File: config.mk
export PLATFORM = ihp-sg13g2
export DESIGN_NAME = slot_spin_evaluator
export DESIGN_NICKNAME = d
export VERILOG_FILES = /design/src/rtl/slot_pkg.sv /design/src/rtl/slot_match_eval.sv /design/src/rtl/slot_spin_evaluator.sv
export SDC_FILE = /design/constraint.sdc
export NUM_CORES = 1
export LEC_CHECK = 0
export ABC_AREA = 1
export ABC_CLOCK_PERIOD_IN_PS = 1900
export BUFFER_PORTS_ARGS = -buffer_cell sg13g2_buf_4
export CAP_MARGIN = 5
export CORE_MARGIN = 17
export CORE_UTILIZATION = 51
export DETAILED_ROUTE_END_ITERATION = 10
export PLACE_DENSITY = 0.68
export SLEW_MARGIN = 30
export SYNTH_ARGS = -nofsm -noshare
export SYNTH_HDL_FRONTEND = slang
export SYNTH_SLANG_ARGS = --single-unit
File: constraint.sdc
create_clock -name clk -period 1.9 [get_ports clk]
set_input_delay 0.095 -clock clk [delete_from_list [all_inputs] [get_ports clk]]
set_output_delay 0.095 -clock clk [all_outputs]
set_load 0.01 [all_outputs]
File: src/rtl/slot_pkg.sv
// Shared types, constants and BCD helpers for the slot-machine spin datapath.
package slot_pkg;

   localparam int DIGIT_W   = 4;
   localparam int NUM_REELS = 4;

   localparam logic [1:0] WIN_NONE  = 2'b00;
   localparam logic [1:0] WIN_TWO   = 2'b01;
   localparam logic [1:0] WIN_THREE = 2'b10;
   localparam logic [1:0] WIN_FOUR  = 2'b11;

   localparam logic [DIGIT_W-1:0] STEP_R0 = 4'd1;
   localparam logic [DIGIT_W-1:0] STEP_R1 = 4'd3;
   localparam logic [DIGIT_W-1:0] STEP_R2 = 4'd7;
   localparam logic [DIGIT_W-1:0] STEP_R3 = 4'd9;

   typedef enum logic [1:0] {
      ST_IDLE = 2'b00,
      ST_SPIN = 2'b01,
      ST_EVAL = 2'b10
   } fsm_state_e;

   function automatic logic [DIGIT_W-1:0] reel_step(input logic [1:0] idx);
      logic [DIGIT_W-1:0] s;
      case (idx)
         2'd0:    s = STEP_R0;
         2'd1:    s = STEP_R1;
         2'd2:    s = STEP_R2;
         2'd3:    s = STEP_R3;
         default: s = STEP_R0;
      endcase
      return s;
   endfunction

   // Folds a raw LFSR nibble 10..15 back into 4..9 so every reel starts on a valid digit.
   function automatic logic [DIGIT_W-1:0] bcd_fold(input logic [DIGIT_W-1:0] d);
      logic [DIGIT_W-1:0] r;
      if (d >= 4'd10) begin
         r = d - 4'd6;
      end else begin
         r = d;
      end
      return r;
   endfunction

   function automatic logic [DIGIT_W-1:0] bcd_step(input logic [DIGIT_W-1:0] d,
                                                   input logic [DIGIT_W-1:0] step);
      logic [DIGIT_W:0] s;
      s = {1'b0, d} + {1'b0, step};
      if (s >= 5'd10) begin
         s = s - 5'd10;
      end else begin
         s = s;
      end
      return s[DIGIT_W-1:0];
   endfunction

endpackage

File: src/rtl/slot_match_eval.sv
// Combinational win-level evaluation: largest group of equal digits among four reels.
module slot_match_eval
   import slot_pkg::*;
(
   input  logic [DIGIT_W-1:0] d0,
   input  logic [DIGIT_W-1:0] d1,
   input  logic [DIGIT_W-1:0] d2,
   input  logic [DIGIT_W-1:0] d3,
   output logic [1:0]         win_level
);

   logic e01_s, e02_s, e03_s, e12_s, e13_s, e23_s;
   logic four_s, three_s, pair_s;

   // Pairwise equality, then groups of three and four built from those pairs.
   always_comb begin
      e01_s   = (d0 == d1);
      e02_s   = (d0 == d2);
      e03_s   = (d0 == d3);
      e12_s   = (d1 == d2);
      e13_s   = (d1 == d3);
      e23_s   = (d2 == d3);
      four_s  = e01_s & e12_s & e23_s;
      three_s = (e01_s & e12_s) | (e01_s & e13_s) | (e02_s & e23_s) | (e12_s & e23_s);
      pair_s  = e01_s | e02_s | e03_s | e12_s | e13_s | e23_s;
      if (four_s) begin
         win_level = WIN_FOUR;
      end else if (three_s) begin
         win_level = WIN_THREE;
      end else if (pair_s) begin
         win_level = WIN_TWO;
      end else begin
         win_level = WIN_NONE;
      end
   end

endmodule

File: src/rtl/slot_spin_evaluator.sv
// Spin controller: seeds four BCD reels from a free-running LFSR, stops them in turn,
// and presents the win level for exactly one clock per spin.
module slot_spin_evaluator
   import slot_pkg::*;
#(
   parameter int          SPIN_CYCLES = 8,
   parameter int          STOP_GAP    = 4,
   parameter logic [15:0] LFSR_SEED   = 16'hACE1
) (
   input  logic        clk,
   input  logic        reset,
   input  logic        spin_req,
   output logic        busy,
   output logic [15:0] reel_digits,
   output logic        result_valid,
   output logic [1:0]  state
);

   localparam int T_LAST  = SPIN_CYCLES + 3 * STOP_GAP;
   localparam int TIMER_W = $clog2(T_LAST + 2);

   fsm_state_e         fsm_q, fsm_d;
   logic [15:0]        lfsr_q, lfsr_d;
   logic [TIMER_W-1:0] timer_q, timer_d;
   logic [DIGIT_W-1:0] reel_q [NUM_REELS];
   logic [DIGIT_W-1:0] reel_d [NUM_REELS];
   logic               busy_q, busy_d;
   logic               valid_q, valid_d;
   logic [1:0]         win_q, win_d;
   logic [1:0]         win_s;

   // Scored on the next-cycle reel values so the registered level lines up with EVAL.
   slot_match_eval u_match (
      .d0        (reel_d[0]),
      .d1        (reel_d[1]),
      .d2        (reel_d[2]),
      .d3        (reel_d[3]),
      .win_level (win_s)
   );

   // Next-state, reel stepping and LFSR advance.
   always_comb begin
      fsm_d   = fsm_q;
      timer_d = timer_q;
      reel_d  = reel_q;
      lfsr_d  = {lfsr_q[0] ^ lfsr_q[2] ^ lfsr_q[3] ^ lfsr_q[5], lfsr_q[15:1]};
      case (fsm_q)
         ST_IDLE: begin
            if (spin_req) begin
               for (int i = 0; i < NUM_REELS; i++) begin
                  reel_d[i] = bcd_fold(lfsr_q[DIGIT_W*i +: DIGIT_W]);
               end
               timer_d = TIMER_W'(1);
               fsm_d   = ST_SPIN;
            end else begin
               timer_d = '0;
            end
         end
         ST_SPIN: begin
            // Reel i keeps stepping up to and including its own stop time, then holds.
            for (int i = 0; i < NUM_REELS; i++) begin
               if (timer_q <= TIMER_W'(SPIN_CYCLES + i * STOP_GAP)) begin
                  reel_d[i] = bcd_step(reel_q[i], reel_step(2'(i)));
               end else begin
                  reel_d[i] = reel_q[i];
               end
            end
            timer_d = timer_q + TIMER_W'(1);
            if (timer_q == TIMER_W'(T_LAST)) begin
               fsm_d = ST_EVAL;
            end else begin
               fsm_d = ST_SPIN;
            end
         end
         ST_EVAL: begin
            fsm_d   = ST_IDLE;
            timer_d = '0;
         end
         default: begin
            fsm_d   = ST_IDLE;
            timer_d = '0;
         end
      endcase
   end

   // Output staging: flags derive from the state being entered so they are registered.
   always_comb begin
      busy_d  = (fsm_d != ST_IDLE);
      valid_d = (fsm_d == ST_EVAL);
      if (valid_d) begin
         win_d = win_s;
      end else begin
         win_d = WIN_NONE;
      end
   end

   // State registers; reset discards any spin in flight.
   always_ff @(posedge clk or negedge reset) begin
      if (!reset) begin
         fsm_q   <= ST_IDLE;
         lfsr_q  <= LFSR_SEED;
         timer_q <= '0;
         reel_q  <= '{default: '0};
         busy_q  <= 1'b0;
         valid_q <= 1'b0;
         win_q   <= WIN_NONE;
      end else begin
         fsm_q   <= fsm_d;
         lfsr_q  <= lfsr_d;
         timer_q <= timer_d;
         reel_q  <= reel_d;
         busy_q  <= busy_d;
         valid_q <= valid_d;
         win_q   <= win_d;
      end
   end

   assign busy         = busy_q;
   assign result_valid = valid_q;
   assign state        = win_q;
   assign reel_digits  = {reel_q[3], reel_q[2], reel_q[1], reel_q[0]};

endmodule

==> results.tsv, run 1 <==
metric	value	unit
Syn Inst Count	425	
GP Congestion	0.458	
run status	completed	
Worst EP required	2.01	ns
vias	2722	
cts hold-fix bufs	0	
DIE WIDTH	136	um
post-synth cell types	26	
syn_nets	428	
Nets	470	
worst clock skew	0.00607	ns
Worst-Margin Slew	0.319	ns
relative slew slack	87.3	%
CP max FO	8	
fraction of layout cells with a size suffix above 1	12.7	%
htree depth	3	
final hold slack	0.0893	ns
max incr delay on CP	0.26	ns
synthesized area	5330	um^2
TritonCTS clock tree	done	
Arr. time, crit path	1.83	ns
fin. max-slew vios	0	
WL/cell	21.2	um
clock-pin slew on the worst setup and hold paths	0.05	ns
kind of critical path	register to register	
Core Rows	26	
vias in the first global route	2742	
R2R Setup Slk	0.17	ns
worst r2r path cells	14	
# setup viols final	0	
sequential element share of the synthesized area	38.6	%
Diodes inserted	0	
Via density	5.78	
Post-CTS Resized	0	
TritonCTS Buffers	9	
slowest CP cell	nand3_1	
Final Hold Fails	0	
crit end category	register	
Initial DRC Count	171	
root buffer cell	buf_4	
first-pass GRT wire length	16200	um
DP HPWL	8070	um
Avg Synthesized Cell Area	12.5	um^2
CTS Sinks	42	
Tapcells	0	
kind of start point of the critical path	register	
Worst-Skew Late Latency	0.23	ns
die area	18600	um^2
r2r endpoint	state[0]	
Clock Tree Buf Depth	2	
drt drc	0	
worst-path cell chain	inv_2 > nor2_2 > buf_1 > nand3_1 > nand2_1 > nand3_1 > xor2_1 > nor2_1 > nand2_1 > nor2_1 > nor2_1 > nand3_1 > nand2_2 > a21oi_2	
port bufs	22	
antenna violations before repair	0	
number of synthesized register bits	42	
Tot GR Track Use	7.88	%
fmax	0.579	GHz
gr ovfl total	0	
MaxCap Viol Count	0	
Warnings, synthesis	1	
Placeable Area	10000	um^2
Starting Density	53.3	%
area grow syn2layout	9.60	%
Detailed Route WL	9970	um
largest net degree at the start of global routing	9	
ANT nets after route	0	
DRT Pass-1 Iters	4	
pins over their fanout limit	0	
Final Critical Period	1.73	ns
HP Class	input pin to async pin	
Tcrit/Tclk final	90.9	%
postcts setup bufs	0	
IO Count	23	
reg-to-reg critical path startpoint	fsm_q[0]	
die height	136	um
-- synth_stat cells --
library cell	count	area [um^2]
nor3_1	15	136
nand2b_1	7	63.5
nand4_1	3	32.7
nand3_1	27	245
nand2_1	118	856
nor3_2	2	32.7
nor4_1	1	10.9
xnor2_1	23	334
nor2_1	51	370
o21ai_1	8	72.6
a21oi_1	20	181
a22oi_1	3	32.5
xor2_1	7	102
nor2b_1	17	154
buf_1	1	7.26
inv_4	1	10.9
inv_2	1	7.26
dfrbpq_1	42	2060
a21oi_2	3	43.5
nand2_2	13	142
inv_1	47	256
nor2_2	7	76.2
buf_8	1	23.6
nor2b_2	1	12.7
buf_2	3	27.2
buf_4	3	43.5
-- kinds of logic (layout without fill, tap and decap cells) --
| logic type | after synthesis | in the layout | synth area share, % |
|---|---|---|---|
| flip-flops | 42 | 42 | 38.6 |
| buffers and inverters | 57 | 103 | 7.05 |
| XOR/XNOR | 30 | 30 | 8.17 |
| AO/OA/AOI/OAI | 34 | 34 | 6.19 |
| AND/OR/NAND/NOR | 262 | 262 | 40.0 |
-- sequential cells by signal, summed over array words and instances, names as in the netlist --
signal,count
lfsr_q,16
timer_q,5
fsm_q,2
busy,1
reel_digits,16
state,2
-- layout make-up --
type / instances / area [um^2]
Clock buffer: 9 / 131
Clock inverter: 6 / 32.7
Fill cell: 571 / 4160
Inverter: 49 / 274
Multi-Input combinational cell: 326 / 2900
Sequential cell: 42 / 2060
Timing Repair Buffer: 39 / 450
-- how the worst max path moves through the flow --
| stage | from | endpoint | slack (ns) | depth (start not counted) |
|---|---|---|---|---|
| after floorplan | fsm_q[1] | state[0] | 0.49 | 15 |
| after global placement | fsm_q[1] | state[0] | 0.22 | 15 |
| after detailed placement | fsm_q[0] | state[0] | 0.18 | 14 |
| after CTS | timer_q[0] | state[0] | 0.18 | 14 |
| after global routing | fsm_q[0] | state[0] | -0.004 | 14 |
| final | fsm_q[0] | state[0] | 0.17 | 14 |
-- worst max-delay path: cells and delay by family, from the launching register on --
family,cells,cell delay [ns]
compound gates,1,0.05
xor+xnor,1,0.17
buf+inv,2,0.24
flops,1,0.22
simple gates,10,0.94
-- routing by layer --
| layer | vias to the layer above | track usage [%] | wire [um] |
|---|---|---|---|
| Metal1 | 1442 | - | - |
| Metal2 | 1212 | 19.0 | 5050 |
| Metal3 | 68 | 12.7 | 4500 |
| Metal4 | 0 | 0.535 | 417 |
| Metal5 | - | 0 | 0 |
-- cells in the final DEF (no fill, tap or decap), types with 8 or more instances in the layout --
cell / count
buf_4: 32
nor3_1: 15
nand2_1: 118
nor2b_1: 17
xnor2_1: 23
nand2_2: 13
o21ai_1: 8
nor2_1: 51
buf_1: 16
dfrbpq_1: 42
nand3_1: 27
a21oi_1: 20
inv_1: 53
-- through the flow --
stage	area, um^2	utilization [%]	setup TNS [ns]	worst slack, ns	instances
floorplan	5330	-	0	0.489	425
global placement	5670	56.7	0	0.218	456
detailed placement	5670	56.7	0	0.182	456
CTS	5840	58.4	0	0.185	471
global route	5840	58.4	-0.00378	-0.00378	471
finish	5840	58.4	0	0.173	471
Power of run 1 is left out: the tool's default activity adds up to more than one toggle a clock period on the data nets, which glitch-free logic cannot reach.
==> run 2: changes to the inputs <==
CORE_UTILIZATION = 61   (was 51)
PLACE_DENSITY = 0.8   (was 0.68)
==> run 2 against run 1 <==
Effect of this change:
- register-to-register slack barely moved
- routed wire length fell by 1.1%
- critical path depth rose by 3
- hold slack lost 0.050 ns
- fmax increased by 0.57%
- critical path type unchanged
- count of clock-buffer cells in the layout unchanged
- critical endpoint unchanged
==> results.tsv, run 2 (synthesis gave the netlist of run 1 again) <==
metric	value	unit	change
Initial DRC Count	166		-2.9%
antenna violations before repair	0		unchanged
Non-Filler Instances	477		+1.3%
Tot GR Track Use	8.93	%	+1.1 points
Placeable Area	8450	um^2	-16%
Worst EP required	2.02	ns	about the same
Final Critical Period	1.72	ns	-0.00983 ns
CP max FO	8		unchanged
total negative setup slack	0	ns	unchanged
ANT nets after route	0		unchanged
gr ovfl total	0		unchanged
Worst-Skew Late Latency	0.24	ns	about the same
Clock Tree Buf Depth	2		unchanged
htree depth	3		unchanged
DRT Pass-1 Iters	4		unchanged
DP HPWL	7890	um	-2.2%
die height	127	um	-6.4%
relative slew slack	88.5	%	+1.3 points
register area	2060	um^2	unchanged
Metal3 WL	4230	um	-6.0%
max incr delay on CP	0.23	ns	-0.03 ns
fin. max-slew vios	0		unchanged
fillcell total	436		-24%
Arr. time, crit path	1.84	ns	about the same
final core utilization	69.8	%	+11 points
kind of start point of the critical path	register		
Metal4 wire len	598	um	+43%
Nets	476		+1.3%
Post-CTS Resized	0		unchanged
HP Class	input pin to async pin		
Tcrit/Tclk final	90.4	%	-0.52 points
wl on Metal2	5010	um	-0.87%
drt drc	0		unchanged
CTS Sinks	42		unchanged
worst-path cell chain	nor2_2 > nand2_2 > inv_4 > buf_1 > nor2_1 > nand2_1 > nand2_1 > nor2b_1 > nand2_1 > nand2_1 > nand2_1 > nor2b_2 > inv_1 > a21oi_1 > nor2_2 > nand2_2 > a21oi_2		
pins over their fanout limit	0		unchanged
run status	completed		
WL/cell	20.7	um	-2.4%
commonest cells after routing, fill and taps aside	nand2_1 (118), inv_1 (53), nor2_1 (51)		
port bufs	22		unchanged
fmax	0.582	GHz	+0.57%
fraction of layout cells with a size suffix above 1	13.6	%	+0.89 points
IO Count	23		unchanged
reg-to-reg critical path startpoint	fsm_q[1]		
area grow syn2layout	10.7	%	
commonest non-fill, non-tap cell in the layout	nand2_1		
crit end category	register		
Detailed Route WL	9860	um	-1.1%
crit-path most repeated cell	nand2_1		
largest net degree at the start of global routing	9		unchanged
# setup viols final	0		unchanged
TritonCTS clock tree	done		
Core Rows	24		-7.7%
worst clock skew	0.00990	ns	+0.00383 ns
TritonCTS Buffers	9		unchanged
final hold slack	0.0394	ns	-0.0499 ns
kind of critical path	register to register		
Worst Setup SP	fsm_q[1]		
Via density	5.83		+0.81%
Diodes inserted	0		unchanged
Final Hold Fails	0		unchanged
MaxCap Viol Count	0		unchanged
vias in the first global route	2683		-2.2%
root buffer cell	buf_4		
clock-pin slew on the worst setup and hold paths	0.05	ns	about the same
DIE WIDTH	127	um	-6.4%
slowest CP cell	dfrbpq_1		
Worst-Margin Slew	0.287	ns	-0.0315 ns
die area	16300	um^2	-12%
GP Congestion	0.471		+2.7%
first-pass GRT wire length	16200	um	about the same
Starting Density	63.1	%	+9.8 points
area occupied by multi-input gates	2900	um^2	unchanged
vias	2779		+2.1%
Tapcells	0		unchanged
dpl cells	456		unchanged
[run 2: cell types whose count changed in the layout (fill, tap and decap cells not counted)]
cell   delta
buf_4     +1
buf_2     +4
buf_1     +1
[run 2: worst max-delay path: cells and delay by family (launching register included)]
family | cells | cell delay [ns]
flip-flops | 1 | 0.23
buffers and inverters | 3 | 0.29
AO/OA/AOI/OAI | 2 | 0.13
AND/OR/NAND/NOR | 12 | 0.96
[run 2: area by class of cell]
cell class              instances  share of cell area, %
clock buffers                   9                   2.21
clock inverters                 6                  0.554
inverters                      49                   4.64
multi-input cells             326                   49.1
flip-flops and latches         42                   34.9
repair buffers                 45                   8.61
[run 2: timing repair]
| action | in CTS | in global routing |
|---|---|---|
| setup buffers | 0 | 6 |
| hold buffers | 0 | 0 |
| endpoints found under the setup margin | 0 | 1 |
[run 2: worst paths after layout]
kind | endpoint | slack (ns) | cells past startpoint
max | state[0] | 0.18 | 17
min | lfsr_q[0] | 0.04 | 1
max reg2reg | state[0] | 0.18 | 17
min reg2reg | lfsr_q[3] | 0.22 | 0
max in group asynchronous | busy | 1.26 | 4
min in group clk | busy | 0.13 | 3
[run 2: routing by layer]
metal / vias up / share of wire (%) / track usage, %
Metal3: 87 / 43 / 13.6
Metal2: 1234 / 51 / 23.0
Metal4: 2 / 6.1 / 0.293
Metal5: - / 0.20 / 0
Metal1: 1456 / - / -
[run 2: stage by stage]
| stage | area (um^2) | setup WS, ns |
|---|---|---|
| after floorplan | 5330 | 0.489 |
| after global placement | 5690 | 0.220 |
| after detailed placement | 5690 | 0.154 |
| after CTS | 5850 | 0.146 |
| after global routing | 5900 | -0.00137 |
| final | 5900 | 0.182 |
Power of run 2 is left out for the same reason.
==> run 3: changes to the inputs <==
REMOVE_ABC_BUFFERS = 1   (was not set)
==> run 3 against run 2 <==
Effect of this change:
- die area unchanged
- count of clock-buffer cells in the layout unchanged
- critical path type unchanged
- clock skew decreased by 0.0012 ns
- final area decreased by 1.2%
- routed wire length increased by 1.3%
- largest cell class unchanged
==> results.tsv, run 3 (synthesis gave the netlist of run 1 again) <==
metric	value	unit	change
Diodes inserted	0		unchanged
Metal4 wire len	516	um	-14%
commonest non-fill, non-tap cell in the layout	nand2_1		
Worst-Skew Late Latency	0.24	ns	about the same
reg-to-reg critical path startpoint	fsm_q[1]		
ANT nets after route	0		unchanged
fillcell total	453		+3.9%
WL/cell	21.2	um	+2.8%
Clock Tree Buf Depth	2		unchanged
Worst Slack Setup Final	0.164	ns	-0.0185 ns
HP Class	input pin to async pin		
IO Count	23		unchanged
DP Worst Slack	0.230	ns	+0.0766 ns
area grow syn2layout	9.33	%	
Tcrit/Tclk final	91.4	%	+0.97 points
port bufs	22		unchanged
gr ovfl total	0		unchanged
Tot GR Track Use	8.98	%	+0.051 points
clock-pin slew on the worst setup and hold paths	0.05	ns	about the same
Tapcells	0		unchanged
total negative setup slack	0	ns	unchanged
Worst EP required	2.01	ns	about the same
DRT Pass-1 Iters	4		unchanged
worst clock skew	0.00869	ns	-0.00121 ns
vias in the first global route	2657		-0.97%
kind of critical path	register to register		
GP Congestion	0.461		-2.0%
die height	127	um	unchanged
fmax	0.576	GHz	-1.1%
Metal3 WL	4290	um	+1.4%
CTS Sinks	42		unchanged
antenna violations before repair	0		unchanged
root buffer cell	buf_4		
fraction of layout cells with a size suffix above 1	12.6	%	-1.1 points
Worst Setup SP	fsm_q[1]		
Post-CTS Resized	0		unchanged
crit end category	register		
dpl cells	455		-0.22%
Detailed Route WL	9980	um	+1.3%
Via density	5.77		-0.96%
Initial DRC Count	172		+3.6%
TritonCTS Buffers	9		unchanged
final hold slack	0.0589	ns	+0.0195 ns
wl on Metal2	5180	um	+3.4%
# setup viols final	0		unchanged
Worst-Margin Slew	0.313	ns	+0.0255 ns
fin. max-slew vios	0		unchanged
Nets	469		-1.5%
CP max FO	8		unchanged
MaxCap Viol Count	0		unchanged
pins over their fanout limit	0		unchanged
Starting Density	63.1	%	unchanged
largest net degree at the start of global routing	9		unchanged
htree depth	3		unchanged
commonest cells after routing, fill and taps aside	nand2_1 (118), inv_1 (53), nor2_1 (51)		
relative slew slack	87.5	%	-1.0 points
Non-Filler Instances	470		-1.5%
die area	16300	um^2	unchanged
TritonCTS clock tree	done		
DIE WIDTH	127	um	unchanged
Final Critical Period	1.74	ns	+0.0185 ns
Final Hold Fails	0		unchanged
Arr. time, crit path	1.85	ns	about the same
drt drc	0		unchanged
kind of start point of the critical path	register		
postcts setup bufs	0		unchanged
Core Rows	24		unchanged
run status	completed		
RSZ-0062 raised after global routing	false		
vias	2712		-2.4%
first-pass GRT wire length	16200	um	-0.18%
Placeable Area	8450	um^2	unchanged
DP HPWL	8060	um	+2.1%
cts hold-fix bufs	0		unchanged
[run 3: layout make-up]
cell class | instances | area, um^2 | area share, %
clock inverters | 6 | 32.7 | 0.560
flip-flops and latches | 42 | 2060 | 35.3
repair buffers | 38 | 435 | 7.47
clock buffers | 9 | 131 | 2.24
multi-input cells | 326 | 2900 | 49.7
inverters | 49 | 274 | 4.70
[run 3: worst max-delay path: stages (launching register included)]
cell and delay (ns):
dfrbpq_1 0.25, nor2_2 0.06, buf_1 0.15, buf_1 0.16, nand4_1 0.08, nand3_1 0.28, xor2_1 0.19, nand3_1 0.14
nor2_2 0.09, nor2_1 0.05, nand3_1 0.05, nand2_2 0.06, a21oi_2 0.05
[run 3: final timing paths]
path,endpoint,depth (start not counted),slack [ns]
worst max-delay path,state[0],12,0.16
worst min-delay path,reel_digits[14],1,0.06
worst max register to register,state[0],12,0.16
worst min register to register,lfsr_q[3],0,0.22
max in group asynchronous,lfsr_q[8],3,1.34
min in group clk,busy,3,0.11
[run 3: layer usage]
metal	up-vias	share of wire, %	GRT usage (%)
Metal1	1442	-	-
Metal3	80	43	13.8
Metal5	-	0	0
Metal4	0	5.2	0.323
Metal2	1190	52	22.9
[run 3: per-stage QoR]
| stage | area [um^2] | util, % |
|---|---|---|
| floorplan | 5230 | - |
| global placement | 5660 | 67.1 |
| global route | 5830 | 69.0 |
| detailed placement | 5660 | 67.1 |
| CTS | 5830 | 69.0 |
| finish | 5830 | 69.0 |
Power of run 3 is left out for the same reason.
